==> config.mk <==
export PLATFORM = asap7
export DESIGN_NAME = peribus_arbiter
export DESIGN_NICKNAME = d
export VERILOG_FILES = /design/src/rtl/peribus_pkg.sv /design/src/rtl/rr_picker.sv /design/src/rtl/peribus_arbiter.sv
export SDC_FILE = /design/constraint.sdc
export NUM_CORES = 1
export LEC_CHECK = 0
export BUFFER_PORTS_ARGS = -buffer_cell BUFx2_ASAP7_75t_R
export CAP_MARGIN = 40
export CORE_UTILIZATION = 54
export CORNER = BC
export CTS_CLUSTER_DIAMETER = 10
export DETAILED_ROUTE_END_ITERATION = 10
export GPL_TIMING_DRIVEN = 0
export PLACE_DENSITY = 0.87
export SYNTH_ARGS = -nofsm -noshare
export SYNTH_HDL_FRONTEND = slang
export SYNTH_SLANG_ARGS = --single-unit
==> constraint.sdc <==
# times in ps, capacitances in fF
create_clock -name CLOCK_50 -period 361 [get_ports CLOCK_50]
set_clock_uncertainty 5 [all_clocks]
set_input_delay 36.1 -clock CLOCK_50 [delete_from_list [all_inputs] [get_ports CLOCK_50]]
set_output_delay 36.1 -clock CLOCK_50 [all_outputs]
set_load 5 [all_outputs]
==> src/rtl/peribus_pkg.sv <==
// Shared Peribus widths and arbiter state encoding.
// Imported by the arbiter and its round-robin picker.
package peribus_pkg;

  localparam int PERIBUS_ADDR_W = 8;
  localparam int PERIBUS_DATA_W = 16;

  typedef enum logic [1:0] {
    IDLE,
    STROBE,
    WAIT,
    ACK
  } peribus_arb_state_t;

endpackage

==> src/rtl/rr_picker.sv <==
// Combinational round-robin picker: first request after 'last'.
// Kept generic so interrupt and DMA schedulers can reuse it.
module rr_picker #(
  parameter int N  = 2,
  parameter int IW = (N > 1) ? $clog2(N) : 1
) (
  input  logic [N-1:0]  req,
  input  logic [IW-1:0] last,
  output logic [IW-1:0] winner,
  output logic          valid
);

  // scan last+1, last+2, ... wrapping; first hit wins
  always_comb begin
    int idx;
    idx    = 0;
    winner = '0;
    valid  = 1'b0;
    for (int i = 1; i <= N; i++) begin
      idx = (int'(last) + i) % N;
      if (!valid && req[IW'(idx)]) begin
        winner = IW'(idx);
        valid  = 1'b1;
      end
    end
  end

endmodule

==> src/rtl/peribus_arbiter.sv <==
// Round-robin arbiter sharing one Peribus controller port.
// Each transaction runs IDLE -> STROBE -> WAIT -> ACK.
module peribus_arbiter
  import peribus_pkg::*;
#(
  parameter int NUM_MASTERS = 2,
  parameter int WAIT_STATES = 1
) (
  input  logic                        CLOCK_50,
  input  logic                        reset,
  input  logic [NUM_MASTERS-1:0]      m_req,
  input  logic [NUM_MASTERS-1:0]      m_we,
  input  logic [NUM_MASTERS*8-1:0]    m_addr,
  input  logic [NUM_MASTERS*16-1:0]   m_wdata,
  output logic [NUM_MASTERS-1:0]      m_ack,
  output logic [15:0]                 m_rdata,
  output logic [NUM_MASTERS-1:0]      grant,
  output logic                        busy,
  output logic [7:0]                  bus_addr,
  output logic [15:0]                 bus_write_data,
  output logic                        bus_write_enable,
  output logic                        bus_read_enable,
  input  logic [15:0]                 bus_read_data
);

  localparam int IW = (NUM_MASTERS > 1) ? $clog2(NUM_MASTERS) : 1;
  localparam int AW = PERIBUS_ADDR_W;
  localparam int DW = PERIBUS_DATA_W;

  peribus_arb_state_t state_q, state_d;

  logic [NUM_MASTERS-1:0] grant_q, grant_d;
  logic [NUM_MASTERS-1:0] ack_q, ack_d;
  logic [IW-1:0]          last_q, last_d;
  logic [AW-1:0]          addr_q, addr_d;
  logic [DW-1:0]          wdata_q, wdata_d;
  logic [DW-1:0]          rdata_q, rdata_d;
  logic                   we_q, we_d;
  logic                   wen_q, wen_d;
  logic                   ren_q, ren_d;
  logic                   busy_q, busy_d;
  logic [3:0]             cnt_q, cnt_d;

  logic [IW-1:0] win;
  logic          win_vld;
  logic [AW-1:0] sel_addr;
  logic [DW-1:0] sel_wdata;
  logic          sel_we;

  rr_picker #(
    .N  (NUM_MASTERS),
    .IW (IW)
  ) u_pick (
    .req    (m_req),
    .last   (last_q),
    .winner (win),
    .valid  (win_vld)
  );

  // mux the winning master's address, data and direction
  always_comb begin
    sel_addr  = '0;
    sel_wdata = '0;
    sel_we    = 1'b0;
    for (int i = 0; i < NUM_MASTERS; i++) begin
      if (IW'(i) == win) begin
        sel_addr  = m_addr[i*AW +: AW];
        sel_wdata = m_wdata[i*DW +: DW];
        sel_we    = m_we[i];
      end
    end
  end

  // next-state and registered-output logic
  always_comb begin
    state_d = state_q;
    grant_d = grant_q;
    last_d  = last_q;
    addr_d  = addr_q;
    wdata_d = wdata_q;
    rdata_d = rdata_q;
    we_d    = we_q;
    cnt_d   = cnt_q;
    ack_d   = '0;
    wen_d   = 1'b0;
    ren_d   = 1'b0;
    unique case (state_q)
      IDLE: begin
        grant_d = '0;
        if (win_vld) begin
          addr_d  = sel_addr;
          wdata_d = sel_wdata;
          we_d    = sel_we;
          wen_d   = sel_we;
          ren_d   = !sel_we;
          grant_d = NUM_MASTERS'(1) << win;
          last_d  = win;
          state_d = STROBE;
        end
      end
      STROBE: begin
        cnt_d   = 4'(WAIT_STATES - 1);
        state_d = WAIT;
      end
      WAIT: begin
        if (cnt_q == 4'd0) begin
          if (!we_q) begin
            rdata_d = bus_read_data;
          end
          ack_d   = grant_q;
          state_d = ACK;
        end else begin
          cnt_d = cnt_q - 4'd1;
        end
      end
      ACK: begin
        grant_d = '0;
        state_d = IDLE;
      end
      default: begin
        grant_d = '0;
        state_d = IDLE;
      end
    endcase
    busy_d = (state_d != IDLE);
  end

  // state and output registers with synchronous reset
  always_ff @(posedge CLOCK_50) begin
    if (reset) begin
      state_q <= IDLE;
      grant_q <= '0;
      ack_q   <= '0;
      last_q  <= IW'(NUM_MASTERS - 1);
      addr_q  <= '0;
      wdata_q <= '0;
      rdata_q <= '0;
      we_q    <= 1'b0;
      wen_q   <= 1'b0;
      ren_q   <= 1'b0;
      busy_q  <= 1'b0;
      cnt_q   <= '0;
    end else begin
      state_q <= state_d;
      grant_q <= grant_d;
      ack_q   <= ack_d;
      last_q  <= last_d;
      addr_q  <= addr_d;
      wdata_q <= wdata_d;
      rdata_q <= rdata_d;
      we_q    <= we_d;
      wen_q   <= wen_d;
      ren_q   <= ren_d;
      busy_q  <= busy_d;
      cnt_q   <= cnt_d;
    end
  end

  assign m_ack            = ack_q;
  assign m_rdata          = rdata_q;
  assign grant            = grant_q;
  assign busy             = busy_q;
  assign bus_addr         = addr_q;
  assign bus_write_data   = wdata_q;
  assign bus_write_enable = wen_q;
  assign bus_read_enable  = ren_q;

endmodule

==> qor.yml, run 1 <==
outcome: "completed"
synth.yosys.seq_area_share_pct: 41.7
placer_congestion_estimate: 0.545
grt_util_all_layers_pct: 9.20
cts.htree.levels: 2
clock_path_buffers: 2
arrival_ps: 201
dp.cells: 472
floorplan.die.width_um: 10.4
global_route.overflow_total: 0
yosys_most_used_dff: "DFFHQNx1"
final_net_count: 489
synth-async-reset-ratio_pct: 0
floorplan.initialDensity_pct: 56.8
crit_slowest_cell: "DFFHQNx1"
timing.max_cap.violations: 0
grt_pass1_wl_mm: 1.32
vdd.ir_drop.worst_v: 0.00366
syn2layout_area_growth_pct: 27.3
cellPowerDensity_nw_per_um2: 14100
clock_latency_ps: 43
finalWirelength_um: 813
register_clock_pin_slew_on_the_reported_worst_setup_and_hold_paths_ps: 34
slew-limit-headroom_pct: 87.0
floorplan.core_area_sq_um: 67.8
synth-seq-cells: 55
largest_incremental_delay_on_the_critical_path_ps: 54
route.antenna.remaining_nets: 0
rsz0062_at_grt: "false"
worst-endpoint-required_ps: 392
synthesis.nets: 369
die_y_um: 10.4
clock_sink_count: 55
syn-instance-count: 299
crit_path_leading_delay_family: "simple AND/OR/NAND/NOR gates"
cts.root.buffer_cell: "BUFx2"
hold_path_class: "in -> reg"
cts_setup_buffers: 0
synth_area_per_cell_sq_um: 0.129
final-max-slew-violation-count: 0
number_of_global_route_vias_before_repair: 2972
min_clock_period_post_route_ps: 170
holdBufCountCts: 0
layout-drive-gt1-share_pct: 39.4
post-route-period-util_pct: 47.2
detailroute.wirelength.m3_um: 362
critical_setup_path_class: "reg -> reg"
drtPass1Iterations: 3
dr.first_iter.drc_count: 45
final_hold_viol_count: 0
drc_errors: 0
type_of_element_capturing_the_critical_path: "flop"
post_cts_resized: 0
critPathBufInv: 2
number_of_non_filler_instances_in_the_completed_layout: 479
num_antenna_cells: 0
num_vias: 3040
wl_per_cell_um: 1.70
detailed_routed_wire_length_on_m4_um: 129
avgViaCountPerCell: 6.35
tns_ps: 0
numPortBuffers: 113
worst-path-max-fanout: 10
cp_cell_sequence: "AND4x1 -> BUFx6f -> BUFx12f -> AND3x1 -> AND3x2"
layout_common_cells: "BUFx2, INVx1, DFFHQNx1"
critical_path.startpoint_type: "flop"
cts_buffers: 5
design.die.area_sq_um: 109
report.final.setup_viol: 0
layout_commonest_cell: "BUFx2"
drt-m2-wl_um: 284
max_clock_freq_mhz: 5870
static-leakage-power_uw: 0.0281
yosysWarnings: 1
post_synth_num_cell_types: 29
tritoncts_clock_tree: "built"
fp-row-count: 30
synth_area_sq_um: 38.5
ios: 117
grt_start_max_net_pins: 16
max_slew.worst_pin.slew_ps: 41.7
detailed_place_hpwl_um: 659
flip-flops by register name, indices dropped and copies added, names as in the netlist:
name	cells
bus_write_data	16
m_rdata	16
bus_addr	8
cnt_q	4
grant	2
m_ack	2
state_q	2
bus_read_enable	1
bus_write_enable	1
busy	1
last_q	1
we_q	1
where the power goes:
| part | leakage (uW) | total (uW) | switching, uW | internal, uW |
|---|---|---|---|---|
| sequential | 0.00895 | 311 | 18.1 | 293 |
| clock | 0.000310 | 93.5 | 69.3 | 24.2 |
| combinational | 0.0189 | 287 | 162 | 124 |
| total | 0.0281 | 691 | 250 | 441 |
logic make-up after synthesis:
kind of cell           count (synthesis)  synth area share [%]
AO/OA/AOI/OAI                         79                  26.0
buffers and inverters                 99                  15.0
XOR/XNOR                               2                 0.834
flip-flops                            55                  41.7
AND/OR/NAND/NOR                       64                  16.6
through the flow:
stage / hold WS, ps / setup slack (ps) / power (uW) / cell area [sq um] / utilization, %
after floorplan: 34.1 / 195 / 536 / 38.5 / -
after global placement: 35.2 / 189 / 605 / 48.5 / 71.5
after detailed placement: 35.1 / 189 / 608 / 48.5 / 71.5
after CTS: 6.72 / 191 / 694 / 49.0 / 72.2
after global routing: 6.15 / 185 / 712 / 49.0 / 72.2
final: 6.92 / 191 / 691 / 49.0 / 72.2
metal layers:
layer  global-route usage (%)  share of wire, %
M2                       18.2                35
M3                       17.0                45
M4                       7.05                16
M5                       3.21               4.7
M6                          0                 0
M7                          0                 0
layout make-up:
cell class	instances	area, sq um
buffer	26	2.54
sequential	55	16.0
multi-input combinational	145	16.7
clock inverter	1	0.0729
tap	60	1.75
clock buffer	6	0.437
fill	367	18.8
timing repair buffer	113	8.24
inverter	73	3.22
synth_stat cells, types with 2 or more instances:
| cell | instances | area, sq um |
|---|---|---|
| BUFx2 | 14 | 1.02 |
| BUFx3 | 6 | 0.525 |
| AO32x1 | 2 | 0.233 |
| OA211x2 | 5 | 0.583 |
| NAND2x1 | 5 | 0.437 |
| AOI211x1 | 17 | 2.97 |
| INVx1 | 72 | 3.15 |
| BUFx6f | 5 | 0.729 |
| DFFHQNx1 | 55 | 16.0 |
| OA31x2 | 2 | 0.437 |
| AO21x1 | 27 | 2.36 |
| AND3x1 | 28 | 2.45 |
| OR3x1 | 3 | 0.262 |
| AND2x2 | 3 | 0.262 |
| AND5x1 | 16 | 1.87 |
| AO22x1 | 25 | 3.28 |
| AND3x2 | 2 | 0.204 |
final timing paths:
| path | from | endpoint | slack (ps) | depth (start not counted) |
|---|---|---|---|---|
| worst max register to register | cnt_q[0]$_SDFFE_PP0P_ | m_ack[1]$_SDFF_PP0_ | 191 | 5 |
| worst min-delay path | reset | m_rdata[3]$_SDFFE_PP0P_ | 7 | 2 |
| worst min register to register | m_rdata[3]$_SDFFE_PP0P_ | m_rdata[3]$_SDFFE_PP0P_ | 37 | 1 |
| worst max-delay path | cnt_q[0]$_SDFFE_PP0P_ | m_ack[1]$_SDFF_PP0_ | 191 | 5 |
(Power assumes the default switching activity.)
==> run 2: changes to the inputs <==
--- a/config.mk
+++ b/config.mk
@@ -5,14 +5,15 @@
 export SDC_FILE = /design/constraint.sdc
 export NUM_CORES = 1
 export LEC_CHECK = 0
+export ABC_AREA = 1
 export BUFFER_PORTS_ARGS = -buffer_cell BUFx2_ASAP7_75t_R
 export CAP_MARGIN = 40
-export CORE_UTILIZATION = 54
+export CORE_UTILIZATION = 46
 export CORNER = BC
 export CTS_CLUSTER_DIAMETER = 10
 export DETAILED_ROUTE_END_ITERATION = 10
 export GPL_TIMING_DRIVEN = 0
-export PLACE_DENSITY = 0.87
+export PLACE_DENSITY = 0.78
 export SYNTH_ARGS = -nofsm -noshare
 export SYNTH_HDL_FRONTEND = slang
 export SYNTH_SLANG_ARGS = --single-unit
==> constraint.sdc (replaced) <==
# times in ps, capacitances in fF
create_clock -name CLOCK_50 -period 145 [get_ports CLOCK_50]
set_clock_uncertainty 5 [all_clocks]
set_input_delay 14.5 -clock CLOCK_50 [delete_from_list [all_inputs] [get_ports CLOCK_50]]
set_output_delay 14.5 -clock CLOCK_50 [all_outputs]
set_load 5 [all_outputs]
==> run 2 against run 1 <==
Against the previous run: sequential power grew 120%; critical path type unchanged; routed wire length grew 24%; critical path depth rose by 1; critical endpoint is now bus_write_data[3]$_SDFFE_PP0P_; the run now ends with negative setup slack unresolved; non-clock buffer count grew 124; design area grew 32%; largest power group unchanged; flip-flop and latch count did not move; synthesized cell count up 6.7%.
==> qor.yml, run 2 <==
die_y_um: 11.4
clock_sink_count: 55
global_route.usage.m3_pct: 19.1
outcome: "finished with violations"
detailed_place_hpwl_um: 642
route.antenna.remaining_nets: 0
netlist.top_cell.by_area: "DFFHQNx1"
synthesis.nets: 389
clock_latency_ps: 43
most_numerous_cell_in_the_yosys_netlist: "INVx1"
placer_congestion_estimate: 0.531
syn2layout_area_growth_pct: 57.5
synth-async-reset-ratio_pct: 0
cp_cell_sequence: "BUFx3 -> AND3x4 -> AND2x4 -> INVx6 -> BUFx6f -> OAI22x1"
min_clock_period_post_route_ps: 160
grt_pass1_wl_mm: 1.64
synth_area_per_cell_sq_um: 0.129
slew-limit-headroom_pct: 85.3
post-route-period-util_pct: 110
floorplan.core_area_sq_um: 86.3
number_of_non_filler_instances_in_the_completed_layout: 641
top_post_synthesis_cells_by_area: "DFFHQNx1, OAI22x1, INVx1, NAND2x1, NAND3x1"
syn-instance-count: 319
ios: 117
grt_start_max_net_pins: 16
type_of_element_capturing_the_critical_path: "flop"
worstReg2RegStart: "state_q[1]$_SDFF_PP0_"
hold_path_class: "in -> reg"
global_route.overflow_total: 0
violations: "negative setup slack"
numPortBuffers: 115
timing.max_cap.violations: 0
register_area_sq_um: 16.1
floorplan.die.width_um: 11.4
reg2reg_setup_slack_ps: -15
regToRegEndpoint: "bus_write_data[3]$_SDFFE_PP0P_"
yosys_most_used_dff: "DFFHQNx1"
worst_hold_slack_ps: 1.06
grt_util_all_layers_pct: 9.30
layout-drive-gt1-share_pct: 56.4
rsz0062_at_grt: "true"
timing.final.ws_setup_ps: -14.5
layout_commonest_cell: "BUFx2"
groute.layer.m4.usage_pct: 4.66
tns_ps: -577
worst-endpoint-required_ps: 172
finalWirelength_mm: 1.01
avgViaCountPerCell: 5.69
largest_incremental_delay_on_the_critical_path_ps: 47
synth.yosys.seq_area_share_pct: 39.1
globalRoute.busiestLayer: "M2"
netlist_top_cells_count: "INVx1, DFFHQNx1, NAND2x1, OAI22x1, OA21x2"
critical_setup_path_class: "reg -> reg"
final_hold_viol_count: 0
yosysWarnings: 1
num_vias: 3647
arrival_ps: 186
critPathLaunch: "state_q[1]$_SDFF_PP0_"
critical_path.startpoint_type: "flop"
dp.cells: 502
register_clock_pin_slew_on_the_reported_worst_setup_and_hold_paths_ps: 34
report.final.setup_viol: 52
drtPass1Iterations: 2
dpl_cell_area_sq_um: 52.2
final_net_count: 642
number_of_global_route_vias_before_repair: 3625
cts_buffers: 5
synth_area_sq_um: 41.0
dr.first_iter.drc_count: 49
reg2reg_depth: 6
worst-path-max-fanout: 7
netlist.area_leader.share_pct: 39.1
grt.m2_usage_pct: 19.2
post_synth_num_cell_types: 26
num_antenna_cells: 0
drc_errors: 0
n_fill_cell: 383
tritoncts_clock_tree: "built"
final-max-slew-violation-count: 0
design.die.area_sq_um: 131
termination_of_the_worst_setup_path: "bus_write_data[3]$_SDFFE_PP0P_"
cellPowerDensity_nw_per_um2: 24200
crit_slowest_cell: "DFFHQNx1"
synth-seq-cells: 55
static-leakage-power_uw: 0.0422
finalInstanceArea_sq_um: 64.6
vdd.ir_drop.worst_v: 0.00728
clock_path_buffers: 2
max_clock_freq_mhz: 6270
cts.root.buffer_cell: "BUFx2"
multi_input_comb_area_sq_um: 20.0
cts.htree.levels: 2
fp-row-count: 34
floorplan.initialDensity_pct: 47.5
wl_per_cell_um: 1.58
max_slew.worst_pin.slew_ps: 47.1
layout_common_cells: "BUFx2, INVx1, DFFHQNx1"
## run 2: changes by cell type after synthesis, moves of 16 or more
cell / change
NAND2x1: +30
OAI22x1: +26
AO22x1: -25
AND3x1: -24
AO21x1: -23
OA21x2: +23
AOI21x1: +19
OAI21x1: +19
AOI211x1: -17
NAND3x1: +17
AND5x1: -16
## run 2: metrics by stage
step | util, % | setup WS, ps | total power [uW]
after CTS | 73.7 | -13.2 | 1550
after global routing | 74.9 | -19.2 | 1600
after global placement | 60.5 | -26.0 | 1170
after floorplan | - | -16.1 | 1050
after detailed placement | 60.5 | -27.8 | 1170
final | 74.9 | -14.5 | 1560
## run 2: repair_timing
item | CTS | global route
endpoints found under the hold margin | 50 | 4
pin swaps | 18 | 14
gates cloned | 7 | 0
hold buffers | 102 | 5
setup endpoints to repair | 49 | 55
resized for setup | 38 | 3
setup buffers | 12 | 5
## run 2: worst min path at each step
stage | cells past startpoint | startpoint | to | slack (ps)
global route | 5 | m_wdata[11] | bus_write_data[11]$_SDFFE_PP0P_ | 0.1
global placement | 3 | m_addr[3] | bus_addr[3]$_SDFFE_PP0P_ | 25
finish | 5 | m_wdata[16] | bus_write_data[0]$_SDFFE_PP0P_ | 1
CTS | 5 | m_wdata[23] | bus_write_data[7]$_SDFFE_PP0P_ | 0.1
floorplan | 2 | m_addr[3] | bus_addr[3]$_SDFFE_PP0P_ | 12
detailed placement | 3 | m_addr[3] | bus_addr[3]$_SDFFE_PP0P_ | 25
## run 2: metal layers
layer / wire [um] / part of all wire (%) / vias up
M4: 113 / 11 / 47
M1: - / - / 1498
M7: 0 / 0 / -
M2: 368 / 36 / 1871
M6: 0 / 0 / 0
M3: 492 / 49 / 231
M5: 36 / 3.6 / 0
## run 2: cells by family (layout without fill, tap and decap cells)
| family | count (synthesis) | in the layout | synth area share (%) |
|---|---|---|---|
| buffers and inverters | 102 | 356 | 14.5 |
| AO/OA/AOI/OAI | 93 | 93 | 27.2 |
| AND/OR/NAND/NOR | 67 | 67 | 18.4 |
| flip-flops | 55 | 55 | 39.1 |
| XOR/XNOR | 2 | 2 | 0.782 |
## run 2: final cells by class
cell class | instances | area share (%)
multi-input combinational | 162 | 31.0
timing repair buffer | 246 | 29.8
sequential | 55 | 24.9
inverter | 85 | 6.03
buffer | 17 | 4.22
tap | 68 | 3.07
clock buffer | 8 | 1.04
## run 2: power by group
part	internal (uW)	switching, uW	total, uW
logic	291	327	618
clock network	89.2	179	268
registers	645	31.3	677
total	1030	537	1560
## run 2: worst max-delay path: cells and delay by family (launching register included)
kind	cells	cell delay (ps)
buffers and inverters	3	45
AND/OR/NAND/NOR	2	41
AO/OA/AOI/OAI	1	9
flip-flops	1	47
